<file path="config.mk">
export PLATFORM = ihp-sg13g2
export DESIGN_NAME = main_ctrl_fsm
export DESIGN_NICKNAME = d
export VERILOG_FILES = /design/src/rtl/mips_ctrl_pkg.sv /design/src/rtl/ctrl_out_dec.sv /design/src/rtl/main_ctrl_fsm.sv
export SDC_FILE = /design/constraint.sdc
export NUM_CORES = 1
export LEC_CHECK = 0
export BUFFER_PORTS_ARGS = -buffer_cell sg13g2_buf_2
export CAP_MARGIN = 15
export CORE_AREA = 20 20 83 86
export DETAILED_ROUTE_END_ITERATION = 12
export DIE_AREA = 0 0 103 106
export SYNTH_ARGS = -nofsm -noshare
export SYNTH_HDL_FRONTEND = slang
export SYNTH_SLANG_ARGS = --single-unit
</file>
<file path="constraint.sdc">
create_clock -name clk -period 0.9 [get_ports clk]
set_input_delay 0.135 -clock clk [delete_from_list [all_inputs] [get_ports clk]]
set_output_delay 0.135 -clock clk [all_outputs]
set_load 0.005 [all_outputs]
</file>
<file path="src/rtl/mips_ctrl_pkg.sv">
// mips_ctrl_pkg: opcode, ALU-control, mux-select and state encodings shared by the
// multicycle main controller. MAIN_CTRL_JUMP_EN selects whether opcode 2 is legal.
`default_nettype none

package mips_ctrl_pkg;

  localparam logic [5:0] OP_R    = 6'd0;
  localparam logic [5:0] OP_J    = 6'd2;
  localparam logic [5:0] OP_BEQ  = 6'd4;
  localparam logic [5:0] OP_ADDI = 6'd8;
  localparam logic [5:0] OP_SUBI = 6'd9;
  localparam logic [5:0] OP_LW   = 6'd35;
  localparam logic [5:0] OP_SW   = 6'd43;

  localparam logic [2:0] ALU_ADD   = 3'b000;
  localparam logic [2:0] ALU_SUBI  = 3'b001;
  localparam logic [2:0] ALU_FUNCT = 3'b010;
  localparam logic [2:0] ALU_BR    = 3'b101;

  localparam logic [1:0] SRCB_REG     = 2'b00;
  localparam logic [1:0] SRCB_FOUR    = 2'b01;
  localparam logic [1:0] SRCB_IMM     = 2'b10;
  localparam logic [1:0] SRCB_IMM_SH2 = 2'b11;

  localparam logic [1:0] PCSRC_ALU    = 2'b00;
  localparam logic [1:0] PCSRC_ALUOUT = 2'b01;
  localparam logic [1:0] PCSRC_JUMP   = 2'b10;

`ifdef MAIN_CTRL_JUMP_EN
  localparam bit JUMP_EN = 1'b1;
`else
  localparam bit JUMP_EN = 1'b0;
`endif

  // Numbering places MEM_WR at 2 so a load walks through 0,1,3,4,5.
  typedef enum logic [3:0] {
    FETCH    = 4'd0,
    DECODE   = 4'd1,
    MEM_WR   = 4'd2,
    MEM_ADDR = 4'd3,
    MEM_RD   = 4'd4,
    WB_MEM   = 4'd5,
    EXEC_R   = 4'd6,
    WB_R     = 4'd7,
    EXEC_I   = 4'd8,
    WB_I     = 4'd9,
    BRANCH   = 4'd10,
    JUMP     = 4'd11
  } state_t;

  function automatic logic opcode_legal(input logic [5:0] op);
    logic legal;
    legal = 1'b0;
    case (op)
      OP_R, OP_BEQ, OP_ADDI, OP_SUBI, OP_LW, OP_SW: legal = 1'b1;
      OP_J:                                         legal = JUMP_EN;
      default:                                      legal = 1'b0;
    endcase
    return legal;
  endfunction

endpackage

`default_nettype wire

</file>
<file path="src/rtl/ctrl_out_dec.sv">
// ctrl_out_dec: combinational output decode for the main controller; every output
// is forced low while rst is high.
`default_nettype none

module ctrl_out_dec
  import mips_ctrl_pkg::*;
(
  input  state_t      cur_state,
  input  logic [5:0]  opcode,
  input  logic        mem_ready,
  input  logic        rst,
  output logic        pc_write,
  output logic        pc_write_cond,
  output logic        i_or_d,
  output logic        mem_read,
  output logic        mem_write,
  output logic        ir_write,
  output logic        mem_to_reg,
  output logic        reg_dst,
  output logic        reg_write,
  output logic        alu_src_a,
  output logic [1:0]  alu_src_b,
  output logic [1:0]  pc_source,
  output logic [2:0]  alu_op,
  output logic        illegal,
  output logic [3:0]  state
);

  always_comb begin
    pc_write      = 1'b0;
    pc_write_cond = 1'b0;
    i_or_d        = 1'b0;
    mem_read      = 1'b0;
    mem_write     = 1'b0;
    ir_write      = 1'b0;
    mem_to_reg    = 1'b0;
    reg_dst       = 1'b0;
    reg_write     = 1'b0;
    alu_src_a     = 1'b0;
    alu_src_b     = SRCB_REG;
    pc_source     = PCSRC_ALU;
    alu_op        = ALU_ADD;
    illegal       = 1'b0;
    state         = 4'd0;
    if (!rst) begin
      state = cur_state;
      case (cur_state)
        FETCH: begin
          mem_read  = 1'b1;
          alu_src_b = SRCB_FOUR;
          ir_write  = mem_ready;
          pc_write  = mem_ready;
        end
        DECODE: begin
          alu_src_b = SRCB_IMM_SH2;
          illegal   = !opcode_legal(opcode);
        end
        MEM_ADDR: begin
          alu_src_a = 1'b1;
          alu_src_b = SRCB_IMM;
        end
        MEM_RD: begin
          mem_read = 1'b1;
          i_or_d   = 1'b1;
        end
        WB_MEM: begin
          reg_write  = 1'b1;
          mem_to_reg = 1'b1;
        end
        MEM_WR: begin
          mem_write = 1'b1;
          i_or_d    = 1'b1;
        end
        EXEC_R: begin
          alu_src_a = 1'b1;
          alu_op    = ALU_FUNCT;
        end
        WB_R: begin
          reg_write = 1'b1;
          reg_dst   = 1'b1;
        end
        EXEC_I: begin
          alu_src_a = 1'b1;
          alu_src_b = SRCB_IMM;
          alu_op    = (opcode == OP_SUBI) ? ALU_SUBI : ALU_ADD;
        end
        WB_I: begin
          reg_write = 1'b1;
        end
        BRANCH: begin
          alu_src_a     = 1'b1;
          alu_op        = ALU_BR;
          pc_write_cond = 1'b1;
          pc_source     = PCSRC_ALUOUT;
        end
        JUMP: begin
          pc_write  = 1'b1;
          pc_source = PCSRC_JUMP;
        end
        default: begin
        end
      endcase
    end
  end

endmodule

`default_nettype wire

</file>
<file path="src/rtl/main_ctrl_fsm.sv">
// main_ctrl_fsm: multicycle MIPS main controller (state register + next state).
// Build option MAIN_CTRL_JUMP_EN enables the J instruction (opcode 2).
`default_nettype none

module main_ctrl_fsm
  import mips_ctrl_pkg::*;
(
  input  logic        clk,
  input  logic        rst,
  input  logic [5:0]  opcode,
  input  logic        mem_ready,
  output logic        pc_write,
  output logic        pc_write_cond,
  output logic        i_or_d,
  output logic        mem_read,
  output logic        mem_write,
  output logic        ir_write,
  output logic        mem_to_reg,
  output logic        reg_dst,
  output logic        reg_write,
  output logic        alu_src_a,
  output logic [1:0]  alu_src_b,
  output logic [1:0]  pc_source,
  output logic [2:0]  alu_op,
  output logic        illegal,
  output logic [3:0]  state
);

  state_t cur_state;
  state_t nxt_state;

  always_ff @(posedge clk) begin
    if (rst) cur_state <= FETCH;
    else     cur_state <= nxt_state;
  end

  always_comb begin
    nxt_state = cur_state;
    case (cur_state)
      FETCH:    if (mem_ready) nxt_state = DECODE;
      DECODE: begin
        case (opcode)
          OP_R:             nxt_state = EXEC_R;
          OP_ADDI, OP_SUBI: nxt_state = EXEC_I;
          OP_LW, OP_SW:     nxt_state = MEM_ADDR;
          OP_BEQ:           nxt_state = BRANCH;
          OP_J:             nxt_state = JUMP_EN ? JUMP : FETCH;
          default:          nxt_state = FETCH;
        endcase
      end
      MEM_ADDR: nxt_state = (opcode == OP_LW) ? MEM_RD : MEM_WR;
      MEM_RD:   if (mem_ready) nxt_state = WB_MEM;
      MEM_WR:   if (mem_ready) nxt_state = FETCH;
      EXEC_R:   nxt_state = WB_R;
      EXEC_I:   nxt_state = WB_I;
      default:  nxt_state = FETCH;
    endcase
  end

  ctrl_out_dec u_dec (
    .cur_state     (cur_state),
    .opcode        (opcode),
    .mem_ready     (mem_ready),
    .rst           (rst),
    .pc_write      (pc_write),
    .pc_write_cond (pc_write_cond),
    .i_or_d        (i_or_d),
    .mem_read      (mem_read),
    .mem_write     (mem_write),
    .ir_write      (ir_write),
    .mem_to_reg    (mem_to_reg),
    .reg_dst       (reg_dst),
    .reg_write     (reg_write),
    .alu_src_a     (alu_src_a),
    .alu_src_b     (alu_src_b),
    .pc_source     (pc_source),
    .alu_op        (alu_op),
    .illegal       (illegal),
    .state         (state)
  );

endmodule

`default_nettype wire

</file>
<file path="ihp-sg13g2_excerpts/config.mk">
# Some lines of ihp-sg13g2/config.mk
# The design's config.mk overrides what is set with ?=.
export DONT_USE_CELLS += \
sg13g2_lgcp_1 \
sg13g2_sighold \
sg13g2_slgcp_1 \
sg13g2_dfrbp_2
export MIN_ROUTING_LAYER    ?= Metal2
export MAX_ROUTING_LAYER    ?= Metal5
</file>
<file path="ihp-sg13g2_excerpts/tech.lef">
# Some lines of ihp-sg13g2/lef/sg13g2_tech.lef
LAYER Metal2
  TYPE ROUTING ;
  DIRECTION VERTICAL ;
  PITCH 0.48 ;
  WIDTH 0.20 ;
END Metal2
LAYER Metal3
  TYPE ROUTING ;
  DIRECTION HORIZONTAL ;
  PITCH 0.42 ;
  WIDTH 0.20 ;
END Metal3
LAYER Metal4
  TYPE ROUTING ;
  DIRECTION VERTICAL ;
  PITCH 0.48 ;
  WIDTH 0.20 ;
END Metal4
LAYER Metal5
  TYPE ROUTING ;
  DIRECTION HORIZONTAL ;
  PITCH 0.42 ;
  WIDTH 0.20 ;
END Metal5
# Some lines of ihp-sg13g2/lef/sg13g2_stdcell.lef
SITE CoreSite
  CLASS CORE ;
  SIZE 0.48 BY 3.78 ;
END CoreSite
</file>
<file path="ihp-sg13g2_excerpts/setRC.tcl">
# Some lines of ihp-sg13g2/setRC.tcl
# kohm/um and pF/um, for estimates until the routed wires are extracted.
set_layer_rc -layer Metal2 -resistance 2.53519E-03 -capacitance 1.69121E-04
set_layer_rc -layer Metal3 -resistance 1.54329E-03 -capacitance 1.82832E-04
set_layer_rc -layer Metal4 -resistance 6.31424E-04 -capacitance 1.66454E-04
set_layer_rc -layer Metal5 -resistance 6.84051E-04 -capacitance 8.57431E-05
set_wire_rc -signal -resistance 2.07259E-03 -capacitance 1.73072E-04
set_wire_rc -clock -resistance 2.48603E-03 -capacitance 1.44812E-04
</file>
<file path="ihp-sg13g2_excerpts/cells.lib">
/* An excerpt, not the whole library; the values are those that the flow read. It holds, for a
   selection of cell families, the type with the most instances after synthesis of run 1. It also
   covers part of the worst setup path after layout of run 1. Some of that path's arcs have their
   delay table, in full. Where several tables fit an arc's edges, the slowest sets its delay; tables
   that set no delay on this path are left out. The other tables are samples, cut to their first
   index points. Other cells, attributes and tables are omitted. */
/* ihp-sg13g2/lib/sg13g2_stdcell_typ_1p20V_25C.lib */
library (sg13g2_stdcell_typ_1p20V_25C) {
  delay_model : table_lookup;
  capacitive_load_unit (1,pf);
  leakage_power_unit : "1pW";
  time_unit : "1ns";
  voltage_unit : "1V";
  input_threshold_pct_fall : 50;
  input_threshold_pct_rise : 50;
  nom_temperature : 25;
  nom_voltage : 1.2;
  output_threshold_pct_fall : 50;
  output_threshold_pct_rise : 50;
  slew_lower_threshold_pct_fall : 20;
  slew_lower_threshold_pct_rise : 20;
  slew_upper_threshold_pct_fall : 80;
  slew_upper_threshold_pct_rise : 80;
  operating_conditions (sg13g2_stdcell_typ_1p20V_25C) {
    process : 1;
    temperature : 25;
    voltage : 1.2;
  }
  power_lut_template (POWER_7x7ds1) {
    variable_1 : input_transition_time;
    variable_2 : total_output_net_capacitance;
  }
  lu_table_template (TIMING_DELAY_7x7ds1) {
    variable_1 : input_net_transition;
    variable_2 : total_output_net_capacitance;
  }
  cell (sg13g2_a22oi_1) {
    area : 10.8486;
    pin (Y) {
      direction : "output";
      function : "!((A1*A2)+(B1*B2))";
      timing () {
        related_pin : "A1";
        timing_sense : negative_unate;
        timing_type : combinational;
        when : "(A2 * B1)";
        cell_fall (TIMING_DELAY_7x7ds1) {
          index_1 ("0.0186, 0.0966, 0.174, 0.3294, 0.6408, 1.263, 2.5074");
          index_2 ("0.001, 0.0234, 0.039, 0.0648, 0.108, 0.18, 0.3");
          values ( \
            "0.0444888, 0.13967, 0.203851, 0.309468, 0.486088, 0.779738, 1.26916", \
            "0.0760862, 0.181709, 0.246306, 0.351995, 0.528418, 0.822452, 1.31172", \
            "0.0964667, 0.219119, 0.286968, 0.394017, 0.570446, 0.864198, 1.35382", \
            "0.125164, 0.278817, 0.357611, 0.473245, 0.653671, 0.947439, 1.43627", \
            "0.165257, 0.368365, 0.467166, 0.605635, 0.80794, 1.11461, 1.60538", \
            "0.218782, 0.495993, 0.626001, 0.805434, 1.05386, 1.40935, 1.93562", \
            "0.289321, 0.667657, 0.847273, 1.08691, 1.41549, 1.86299, 2.49097" \
          );
        }
      }
    }
    pin (A1) {
      direction : "input";
      capacitance : 0.00310361;
    }
    pin (A2) {
      direction : "input";
      capacitance : 0.00309569;
    }
    pin (B1) {
      direction : "input";
      capacitance : 0.00303787;
    }
    pin (B2) {
      direction : "input";
      capacitance : 0.00301539;
    }
  }
  cell (sg13g2_and2_1) {
    area : 9.072;
    cell_leakage_power : 137.61;
    pin (X) {
      direction : "output";
      function : "(A*B)";
    }
    pin (A) {
      direction : "input";
      capacitance : 0.00254256;
    }
    pin (B) {
      direction : "input";
      capacitance : 0.00253612;
    }
  }
  cell (sg13g2_buf_2) {
    area : 9.072;
    pin (X) {
      direction : "output";
      function : "A";
      timing () {
        related_pin : "A";
        timing_sense : positive_unate;
        timing_type : combinational;
        cell_rise (TIMING_DELAY_7x7ds1) {
          index_1 ("0.0186, 0.0966, 0.174, 0.3294, 0.6408, 1.263, 2.5074");
          index_2 ("0.001, 0.0468, 0.078, 0.1296, 0.216, 0.36, 0.6");
          values ( \
            "0.0560683, 0.126202, 0.169967, 0.241918, 0.362315, 0.562233, 0.895548", \
            "0.0935084, 0.164723, 0.20844, 0.280341, 0.400506, 0.601202, 0.934418", \
            "0.117733, 0.190429, 0.234213, 0.306203, 0.42641, 0.626761, 0.960431", \
            "0.152792, 0.229717, 0.272788, 0.344359, 0.46425, 0.664215, 0.997503", \
            "0.200937, 0.287749, 0.330368, 0.401223, 0.520785, 0.719891, 1.05289", \
            "0.26609, 0.368462, 0.411913, 0.48229, 0.601108, 0.800279, 1.13212", \
            "0.354724, 0.48041, 0.528316, 0.600564, 0.719995, 0.917843, 1.24889" \
          );
        }
      }
    }
    pin (A) {
      direction : "input";
      capacitance : 0.00261926;
    }
  }
  cell (sg13g2_nand2b_1) {
    area : 9.072;
    cell_leakage_power : 128.618;
    pin (Y) {
      direction : "output";
      function : "!(!A_N*B)";
    }
    pin (A_N) {
      direction : "input";
      capacitance : 0.00224218;
    }
    pin (B) {
      direction : "input";
      capacitance : 0.00302537;
    }
  }
  cell (sg13g2_nor2_1) {
    area : 7.2576;
    cell_leakage_power : 82.9235;
    pin (Y) {
      direction : "output";
      function : "!(A+B)";
      internal_power () {
        related_pin : "B";
        rise_power (POWER_7x7ds1) {
          index_1 ("0.0186, 0.0966");
          index_2 ("0.001, 0.0234");
          values ( \
            "0.00214703, 0.00254861", \
            "0.00206685, 0.00230515" \
          );
        }
      }
    }
    pin (A) {
      direction : "input";
      capacitance : 0.00304068;
    }
    pin (B) {
      direction : "input";
      capacitance : 0.00291906;
    }
  }
  cell (sg13g2_nor3_2) {
    area : 16.3296;
    pin (Y) {
      direction : "output";
      function : "!(A+B+C)";
      timing () {
        related_pin : "C";
        timing_sense : negative_unate;
        timing_type : combinational;
        cell_rise (TIMING_DELAY_7x7ds1) {
          index_1 ("0.0186, 0.0966, 0.174, 0.3294, 0.6408, 1.263, 2.5074");
          index_2 ("0.001, 0.0468, 0.078, 0.1296, 0.216, 0.36, 0.6");
          values ( \
            "0.0462979, 0.253526, 0.390759, 0.617562, 0.997037, 1.62928, 2.68308", \
            "0.0695274, 0.282839, 0.420789, 0.648393, 1.02916, 1.66096, 2.71514", \
            "0.0837911, 0.313448, 0.451341, 0.678827, 1.05892, 1.69223, 2.74592", \
            "0.103388, 0.372808, 0.514885, 0.74282, 1.1224, 1.75539, 2.80949", \
            "0.131708, 0.469908, 0.631673, 0.872589, 1.25616, 1.88833, 2.94145", \
            "0.171893, 0.606864, 0.806901, 1.08925, 1.50625, 2.1514, 3.20189", \
            "0.229713, 0.794729, 1.05377, 1.40776, 1.91268, 2.63493, 3.73142" \
          );
        }
      }
    }
    pin (A) {
      direction : "input";
      capacitance : 0.00575969;
    }
    pin (B) {
      direction : "input";
      capacitance : 0.0057518;
    }
    pin (C) {
      direction : "input";
      capacitance : 0.00557185;
    }
  }
}
</file>
=== After elaboration in Yosys (flattened, before gate mapping) ===
Cells that the tools add are included.

* Logic and storage cells: 71
* Input bits: 9
* Register bits: 4
* Output and inout bits: 22

* Reduce and logical (&&, ||, !) cells: 12
* Muxes and demuxes: 39
* Eq/ne operators: 19

{| class="wikitable"
|+ Operator list
! operator !! number
|-
| $pmux 4 s7 || 1
|-
| $mux 1 || 25
|-
| $eq 4x3->1 const B || 4
|-
| $eq 4x4->1 const B || 4
|-
| $mux 4 || 4
|-
| $pmux 4 s4 || 1
|-
| $eq 6x4->1 const B || 2
|-
| $eq 6x6->1 const B || 2
|-
| $reduce_or 2->1 || 5
|-
| $pmux 3 s3 || 1
|-
| $eq 4x2->1 const B || 2
|-
| $eq 6x3->1 const B || 1
|-
| $logic_not 6->1 || 1
|-
| $mux 3 || 2
|-
| $ne 2x2->1 const B || 3
|-
| $pmux 2 s3 || 1
|-
| $reduce_or 6->1 || 1
|-
| $eq 4x1->1 const B || 1
|-
| $logic_not 4->1 || 1
|-
| $mux 2 || 2
|-
| $pmux 2 s2 || 1
|-
| $reduce_or 4->1 || 1
|-
| $reduce_and 3->1 || 1
|-
| $reduce_or 3->1 || 1
|-
| 2 further kinds || 2
|}

=== Depth between registers and ports, before layout ===
Gate-level depths: netlist of run 1.

* Depth in word-level cells: 8
* Mapped depth: 5
* Mapped depth without buffers: 4

=== Hierarchy ===
From an unflattened synthesis of run 1, not the netlist that was laid out.

* Cells, all modules: 97
* Area total of the unflattened synthesis: 1193.8 µm²

{| class="wikitable"
|+ By module, submodules not included
! module !! cells each !! times used !! area an instance (µm²) !! seq. area each (µm²)
|-
| ctrl_out_dec || 56 || 1 || 645.9 || 0.0
|-
| main_ctrl_fsm || 41 || 1 || 547.9 || 196.0
|}

=== Worst setup path before layout of run 1 ===
OpenSTA, ideal clock, no wires.

* Kind: flip-flop to output port
* From: reg cur_state[1]
* To: out alu_op[2]
* Setup slack: 50 ps
* Data arrival time: 715 ps
* Path buffers: 3
* Required time: 765 ps
* Cell stages (with the launch flop): 6
* Cells stage by stage: dfrbpq_1 > buf_4 > buf_1 > nand2_1 > nor2_1 > buf_1

* Cells in the longest elaborated chain, start to end: 3
* Elaborated cells between the ends (all ways): 5
* Classes of those cells: 3 x eq/ne; 2 x mux

{| class="wikitable"
|+ Ends and longest elaborated chain
! item !! RTL line !! source
|-
| start, declared || main_ctrl_fsm.sv:29 || <nowiki>state_t cur_state;</nowiki>
|-
| start signal, assigned || main_ctrl_fsm.sv:34 || <nowiki>else cur_state <= nxt_state;</nowiki>
|-
| $eq 4x4->1 or $eq 4x3->1 (tied branches) || ctrl_out_dec.sv:47 || <nowiki>case (cur_state)</nowiki>
|-
| $pmux 3 s3 * || ctrl_out_dec.sv:47 ||
|-
| $mux 3 * || ctrl_out_dec.sv:45 || <nowiki>if (!rst) begin</nowiki>
|-
| end, declared || main_ctrl_fsm.sv:24 || <nowiki>output logic [2:0] alu_op,</nowiki>
|}

Every way passes the cells marked *; elsewhere a longest branch is shown, timed or not.

=== Final worst setup path of run 1 ===
* From: reg cur_state[1]
* To: out pc_write

* Cells in the longest elaborated chain, start to end: 3
* Elaborated cells between the ends (all ways): 4
* Classes of those cells: 1 x eq/ne; 2 x mux; 1 x reduce/logical

{| class="wikitable"
|+ Ends and longest elaborated chain
! item !! RTL line !! source
|-
| $eq 4x4->1 or $logic_not 4->1 (tied branches) || ctrl_out_dec.sv:47 ||
|-
| $pmux 1 s2 * || ctrl_out_dec.sv:47 ||
|-
| $mux 1 * || ctrl_out_dec.sv:45 ||
|-
| end, declared || main_ctrl_fsm.sv:12 || <nowiki>output logic pc_write,</nowiki>
|}

Marked as above.

=== Cells and area after synthesis of run 1, for the excerpt's cell types ===
{| class="wikitable"
|+ Instances and area
! cell !! number !! area (µm²)
|-
| nor2_1 || 10 || 72.6
|-
| and2_1 || 6 || 54.4
|-
| nand2b_1 || 6 || 54.4
|-
| a22oi_1 || 3 || 32.5
|-
| other types (20) || 63 || 789.3
|-
| total || 88 || 1003.2
|}

=== Slew, load and delay along the final worst setup path of run 1 ===
With extracted wires. A load is pins plus wire; the timer also models wire resistance, so a delay can differ from the table's value at that load.

* Kind: flip-flop to output port
* Clock arrival at the launching flip-flop: 0.1372 ns

{| class="wikitable"
|+ Arc by arc
! cell !! pins !! edges !! input wire delay (ns) !! slew at the input (ns) !! fanout !! load capacitance (pF) !! arc delay (ns) !! output arrival (ns)
|-
| dfrbpq_2 || CLK->Q || rise->rise || 0.0000 || 0.0286 || 8 || 0.0412 || 0.2348 || 0.3720
|-
| buf_8 || A->X || rise->rise || 0.0008 || 0.0934 || 4 || 0.0216 || 0.1003 || 0.4731
|-
| and2_1 || B->X || rise->rise || 0.0001 || 0.0273 || 1 || 0.0067 || 0.0917 || 0.5648
|-
| a22oi_1 || A1->Y || rise->fall || 0.0001 || 0.0394 || 1 || 0.0068 || 0.0781 || 0.6430
|-
| nor3_2 || C->Y || fall->rise || 0.0001 || 0.0663 || 1 || 0.0054 || 0.0809 || 0.7240
|-
| buf_2 || A->X || rise->rise || 0.0000 || 0.0762 || 1 || 0.0096 || 0.0970 || 0.8210
|}

* Data arrival time: 0.8212 ns
* Required time: 0.7650 ns
* Setup slack: -0.0562 ns

==> out/metrics.cfg, run 1 <==
[yosys]
synth.most_common_cell = nor2_1
ys.flop_type = dfrbpq_1
synth_area_leader_cell = dfrbpq_1
ys_ff_latch = 4
syn_avg_cell_area_sq_um = 11.4
synthTopCellsByCount = 10 x nor2_1, 9 x nor4_1
syn_inst = 88
synth_area_leaders = dfrbpq_1 20%, nor4_1 9.8%, nor2_1 7.2%
synth_top_cell_area_share_pct = 19.5
yosys_warnings = 1
mappedNetlistArea_sq_um = 1000
ys_seq_area_share_pct = 19.5
ys_types = 24

[floorplan]
initial_utilization_pct = 26.6
dieArea_sq_um = 10900
core_sq_um = 3770
tap_cells = 0
die_x_microns = 103
placementRows = 16
die-height_microns = 106
ios = 31

[cells_and_area]
nets = 161
fillers = 258
top_register = cur_state
syn_to_final_growth_pct = 69.6
layout-drive-gt1-share_pct = 49.3
reg_top3 = cur_state (4)
antenna_cells = 0
instances_no_fill = 150
final_util_pct = 45.1
largest_reg_flops = 4

[timing]
worst_pin_slew_ps = 223
drv_slew = 0
finalCritPeriodShare_pct = 106
min_period_ps = 956
setup_ws_ps = -56.2
hold_violations = 0
finClkSkew_ps = 0.598
fmax_mhz = 1050
rsz0062_at_grt = true
slew_headroom_pct = 91.1
setup_viol = 14
drv_fanout = 0

[placement]
pre_cts_slack_ps = -69.2
place_congestion = 0.528
place_hpwl_microns = 2580
io_buffers = 30
place_inst = 136

[cts]
cts_hold_buf = 0
cts.sinks = 4
clkSlewWorstSetupHoldPaths_ps = 30
cts_buffers = 3
clock-root-buffer = buf_2
clock_path_buffers = 2
clock_latency_ps = 140
cts_tree = done
htreeDepth = 1

[critical_path]
path_depth = 5
crit_arrival_ps = 820
critPathMaxStageDelay_ps = 230
path_class = reg2out
cp_max_fo = 8
crit_start = cur_state[1]
critPathSlowestCell = dfrbpq_2
crit_required_ps = 760
critical_path.cell_chain = buf_8 -> and2_1 -> a22oi_1 -> nor3_2 -> buf_2
critical_path.startpoint_type = flip-flop
ff2ff_path_depth = 5
cp_top_family = flip-flops
critPathCaptureType = output pin
path_buf_inv = 2
reg2reg_from = cur_state[1]

[route]
vias_per_cell = 5.44
wl_metal3_microns = 1390
metal4WireLength_microns = 61
drc = 0
first_pass_iters = 4
routedWlPerCell_microns = 22.1
postRouteAntennaNets = 0
vias = 816
drt_iter0_markers = 53
metal2Wirelength_microns = 1870
wirelength_microns = 3320

[min_path]
min_path_cells = 2
min_from = rst
hold_class = in2reg

[grt]
grt.overflow.total = 0
antenna_found_initial = 0
grt_pass1_wl_microns = 5170
grt_max_degree = 9
grt_pass1_vias = 832
track_usage_pct = 4.36

[pwr]
leakage_nw = 137
peakVddDrop_v = 0.00289
p_per_area_nw_per_um2 = 296

[job]
maxCapViolCount = 0

[run_status]
outcome = finished with violations
violations = negative setup slack

[per-layer routing]
layer / GRT usage, % / vias up / part of all wire, %
Metal4: 0 / 0 / 1.8
Metal3: 6.29 / 20 / 42
Metal2: 12.0 / 362 / 56
Metal1: - / 434 / -
Metal5: 0 / - / 0
[power breakdown]
| part | switching (W) | internal (W) | total, W |
|---|---|---|---|
| clock network | 0.0000436 | 0.0000649 | 0.000109 |
| registers | 0.00000676 | 0.000249 | 0.000256 |
| logic | 0.0000700 | 0.0000701 | 0.000140 |
| total | 0.000120 | 0.000384 | 0.000504 |
[final timing paths]
path / endpoint / slack (ps)
setup / recovery: pc_write / -60
hold / removal: cur_state[3] / 210
setup reg to reg: cur_state[1] / 60
hold reg to reg: cur_state[3] / 440
[metrics by stage]
stage / instance area (sq um) / hold WS (ps) / TNS, ps / power (W)
2_1_floorplan: 1030 / 268 / 0 / 0.000303
3_3_place_gp: 1380 / 337 / -92.2 / 0.000360
3_5_place_dp: 1380 / 336 / -214 / 0.000364
4_1_cts: 1600 / 191 / -332 / 0.000496
5_1_grt: 1700 / 203 / -1460 / 0.000535
6_report: 1700 / 205 / -387 / 0.000504
[kinds of logic after synthesis]
family | after synthesis | share of synthesized area (%)
AND/OR/NAND/NOR | 55 | 51.9
flip-flops | 4 | 19.5
buffers and inverters | 13 | 12.7
AO/OA/AOI/OAI | 14 | 13.7
other | 1 | 0.723
XOR/XNOR | 1 | 1.45
[layout by cell type, fill, tap and decap left out]
cell type  Yosys  layout
buf_8          2       5
nor3_1         4       2
xnor2_1        1       1
nor2b_2        0       2
buf_4          1       1
nor2_2         0       6
a221oi_1       1       1
nand3b_1       2       2
nor2b_1        3       1
o21ai_1        6       6
and2_2         0       1
nand2b_1       6       5
tiehi          1       4
nand3_1        5       5
buf_2          0      43
a21oi_1        4       4
nor2_1        10       4
and3_1         1       1
nand2b_2       0       1
and2_1         6       5
nor4_2         1       6
inv_2          0       1
or4_1          1       1
dfrbpq_2       0       4
buf_1          6      19
and4_1         1       1
a22oi_1        3       3
nand2_1        6       4
nor4_1         9       4
nor3_2         0       2
inv_1          4       3
nand2_2        0       2
[cell type report]
cell class                      count  area, sq um  share of cell area [%]
Timing Repair Buffer               65          633                    37.2
Tie cell                            4         29.0                    1.71
Multi-Input combinational cell     70          786                    46.2
Sequential cell                     4          203                    11.9
Clock buffer                        3         27.2                    1.60
Inverter                            4         23.6                    1.39
[timing repair]
action | 4_1_cts | 5_1_grt
setup endpoints to repair | 18 | 23
endpoints found under the hold margin | 0 | 0
pin swaps | 8 | 12
gates resized for setup | 23 | 19
setup buffers | 9 | 4
gates cloned | 0 | 0
Note: power is estimated with default switching activity, not from simulation.
==> run 2, diff against run 1 <==
--- a/config.mk
+++ b/config.mk
@@ -12,4 +12,5 @@
 export DIE_AREA = 0 0 103 106
 export SYNTH_ARGS = -nofsm -noshare
 export SYNTH_HDL_FRONTEND = slang
+export SYNTH_HIERARCHICAL = 1
 export SYNTH_SLANG_ARGS = --single-unit
==> out/metrics.cfg, run 2 <==
[floorplan]
initial_utilization_pct = 31.6  ; +5.0 points
dieArea_sq_um = 10900  ; unchanged
die_x_microns = 103  ; unchanged
placementRows = 16  ; unchanged
die-height_microns = 106  ; unchanged
ios = 31  ; unchanged
tap_cells = 0  ; unchanged
core_sq_um = 3770  ; unchanged

[timing]
hold_violations = 0  ; unchanged
rsz0062_at_grt = true
min_period_ps = 963  ; +6.69 ps
drv_slew = 0  ; unchanged
fmax_mhz = 1040  ; -0.69%
drv_fanout = 0  ; unchanged
whs_ps = 185  ; -20.1 ps
setup_ws_ps = -62.9  ; -6.69 ps
slew_headroom_pct = 93.6  ; +2.5 points
finClkSkew_ps = 3.15  ; +2.55 ps
setup_viol = 15  ; +1
worst_pin_slew_ps = 160  ; -62.6 ps
finalCritPeriodShare_pct = 107  ; +0.74 points

[pwr]
swShare_pct = 25.6  ; +1.8 points
p_int_w = 0.000397  ; +3.4%
peakVddDrop_v = 0.00302  ; +4.4%
leakage_nw = 133  ; -2.6%
clockPowerShare_pct = 21.8  ; +0.3 points
seqPwrFrac_pct = 47.5  ; -3.2 points
switchingPower_w = 0.000137  ; +14%
p_per_area_nw_per_um2 = 302  ; +1.9%
combinationalPowerShare_pct = 30.7  ; +2.9 points

[cells_and_area]
antenna_cells = 0  ; unchanged
nets = 168  ; +4.3%
layout-drive-gt1-share_pct = 45.2  ; -4.1 points
stdcell_area_sq_um = 1770  ; +3.9%
final_common_cell = buf_2
syn_to_final_growth_pct = 48.2
final_cell_mix = 40 x buf_2, 17 x buf_1, 9 x nor2_1
top_register = cur_state
largest_reg_flops = 4  ; unchanged
reg_top3 = cur_state (4)
final_util_pct = 46.9  ; +1.8 points

[cts]
clock_latency_ps = 140  ; about the same
cts_buffers = 3  ; unchanged
cts_hold_buf = 0  ; unchanged
cts_tree = done
clkSlewWorstSetupHoldPaths_ps = 30  ; about the same
cts.sinks = 4  ; unchanged
htreeDepth = 1  ; unchanged
clock-root-buffer = buf_2
clock_path_buffers = 2  ; unchanged

[critical_path]
critPathSlowestCell = dfrbpq_2
path_class = reg2out
r2r_setup_slack_ps = 30  ; -30 ps
cp_max_fo = 5  ; -3
crit_arrival_ps = 830  ; about the same
critPathCaptureType = output pin
crit_required_ps = 760  ; about the same
critical_path.cell_chain = buf_1 -> nand2b_2 -> buf_1 -> nor2_1 -> buf_2
critPathMaxStageDelay_ps = 220  ; about the same
path_common_cell = buf_1
critical_path.startpoint_type = flip-flop

[placement]
io_buffers = 30  ; unchanged
place_hpwl_microns = 2440  ; -5.2%
postPlaceCellArea_sq_um = 1460  ; +5.7%
place_congestion = 0.539  ; +2.1%

[route]
postRouteAntennaNets = 0  ; unchanged
drc = 0  ; unchanged
wl_metal3_microns = 1530  ; +9.9%
vias = 897  ; +9.9%
wirelength_microns = 3480  ; +4.8%
routedWlPerCell_microns = 22.2  ; about the same
metal2Wirelength_microns = 1850  ; -0.75%
vias_per_cell = 5.71  ; +5.0%
drt_iter0_markers = 61  ; +15%
metal4WireLength_microns = 94  ; +54%
first_pass_iters = 4  ; unchanged

[min_path]
hold_class = in2reg

[yosys]
synth_xor_area_share_pct = 2.43  ; +0.99 points
synth_comb_area_leader = simple AND/OR/NAND/NOR gates
yosys_warnings = 4  ; +3
ys_seq_area_share_pct = 16.4  ; -3.1 points
ys_ff_latch = 4  ; unchanged
mappedNetlistArea_sq_um = 1190  ; +19%
ys_types = 29  ; +21%
ys.flop_type = dfrbpq_1
synth_compound_area_share_pct = 9.57  ; -4.2 points
syn_avg_cell_area_sq_um = 12.3  ; +7.9%
synthSimpleGateAreaFrac_pct = 50.9  ; -0.99 points
synth.most_common_cell = nor2_1
synthTopCellsByCount = 14 x nor2_1, 8 x nor2b_1, 6 x nand2b_1, 6 x nor3_1
synth_area_leaders = dfrbpq_1 16%, nor2_1 8.5%, buf_16 7.6%
synth_area_leader_cell = dfrbpq_1
synthMuxAreaShare_pct = 3.04  ; +3.0 points
syn_inst = 97  ; +10%
synth_top_cell_area_share_pct = 16.4  ; -3.1 points

[grt]
antenna_found_initial = 0  ; unchanged
grt_pass1_vias = 846  ; +1.7%
track_usage_pct = 4.21  ; -0.15 points
grt.overflow.total = 0  ; unchanged
grt_max_degree = 9  ; unchanged
grt_pass1_wl_microns = 5180  ; +0.14%

[run_status]
outcome = finished with violations
violations = negative setup slack

[job]
maxCapViolCount = 0  ; unchanged

==> run 2: cell types whose count changed in the layout (fill, tap and decap cells not counted), moves of 3 or more <==
cell | previous run | this run
nand4_1 | 0 | 3
buf_2 | 43 | 40
nor2b_1 | 1 | 6
nor2_1 | 4 | 9
nor4_2 | 6 | 2
==> run 2: cells by family (layout without fill, tap and decap cells) <==
group,after synthesis,in the layout
flops,4,4
other cells,1,4
simple gates,64,64
compound gates,12,12
buf+inv,12,69
mux,2,2
xor+xnor,2,2
==> run 2: per-layer routing <==
layer	vias up	GRT usage [%]	part of all wire (%)
Metal5	-	0	0
Metal4	0	0	2.7
Metal3	25	6.91	44
Metal2	415	10.4	53
Metal1	457	-	-
==> run 2: repair_timing <==
action                                  4_1_cts  5_1_grt
setup buffers                                 8       10
endpoints found under the setup margin       18       22
pin swaps                                     5       11
gates cloned                                  0        0
gates resized for setup                      12       22
==> run 2: cell type report <==
type / count / area [sq um]
Clock buffer: 3 / 27.2
Tie cell: 4 / 29.0
Fill cell: 260 / 2000
Sequential cell: 4 / 203
Multi-Input combinational cell: 80 / 867
Inverter: 5 / 27.2
Timing Repair Buffer: 61 / 615
==> run 2: stage by stage <==
| step | setup WS, ps | instances | power (W) | setup TNS [ps] |
|---|---|---|---|---|
| floorplan | 76.3 | 100 | 0.000341 | 0 |
| global placement | 43.5 | 137 | 0.000385 | 0 |
| detailed placement | 31.3 | 137 | 0.000388 | 0 |
| CTS | -41.2 | 148 | 0.000521 | -336 |
| global route | -114 | 157 | 0.000561 | -1620 |
| finish | -62.9 | 157 | 0.000534 | -592 |
==> run 2: worst paths after layout <==
path                     start           end  cells after the start
setup / recovery  cur_state[2]     alu_op[1]                      5
hold / removal             rst  cur_state[2]                      2
setup reg to reg  cur_state[1]  cur_state[1]                      6
hold reg to reg   cur_state[3]  cur_state[3]                      3
==> run 2: worst max-delay path, delay by kind of cell, from the launching register on <==
family	cells	cell delay (ps)
flip-flops	1	220
AND/OR/NAND/NOR	2	160
buffers and inverters	3	300
==> run 2: power groups by stage <==
stage	clock [W]	sequential [W]	combinational (W)
2_1_floorplan	0	0.000254	0.0000877
3_3_place_gp	0	0.000253	0.000131
3_5_place_dp	0	0.000253	0.000134
4_1_cts	0.000118	0.000253	0.000149
5_1_grt	0.000126	0.000254	0.000180
6_report	0.000116	0.000254	0.000164
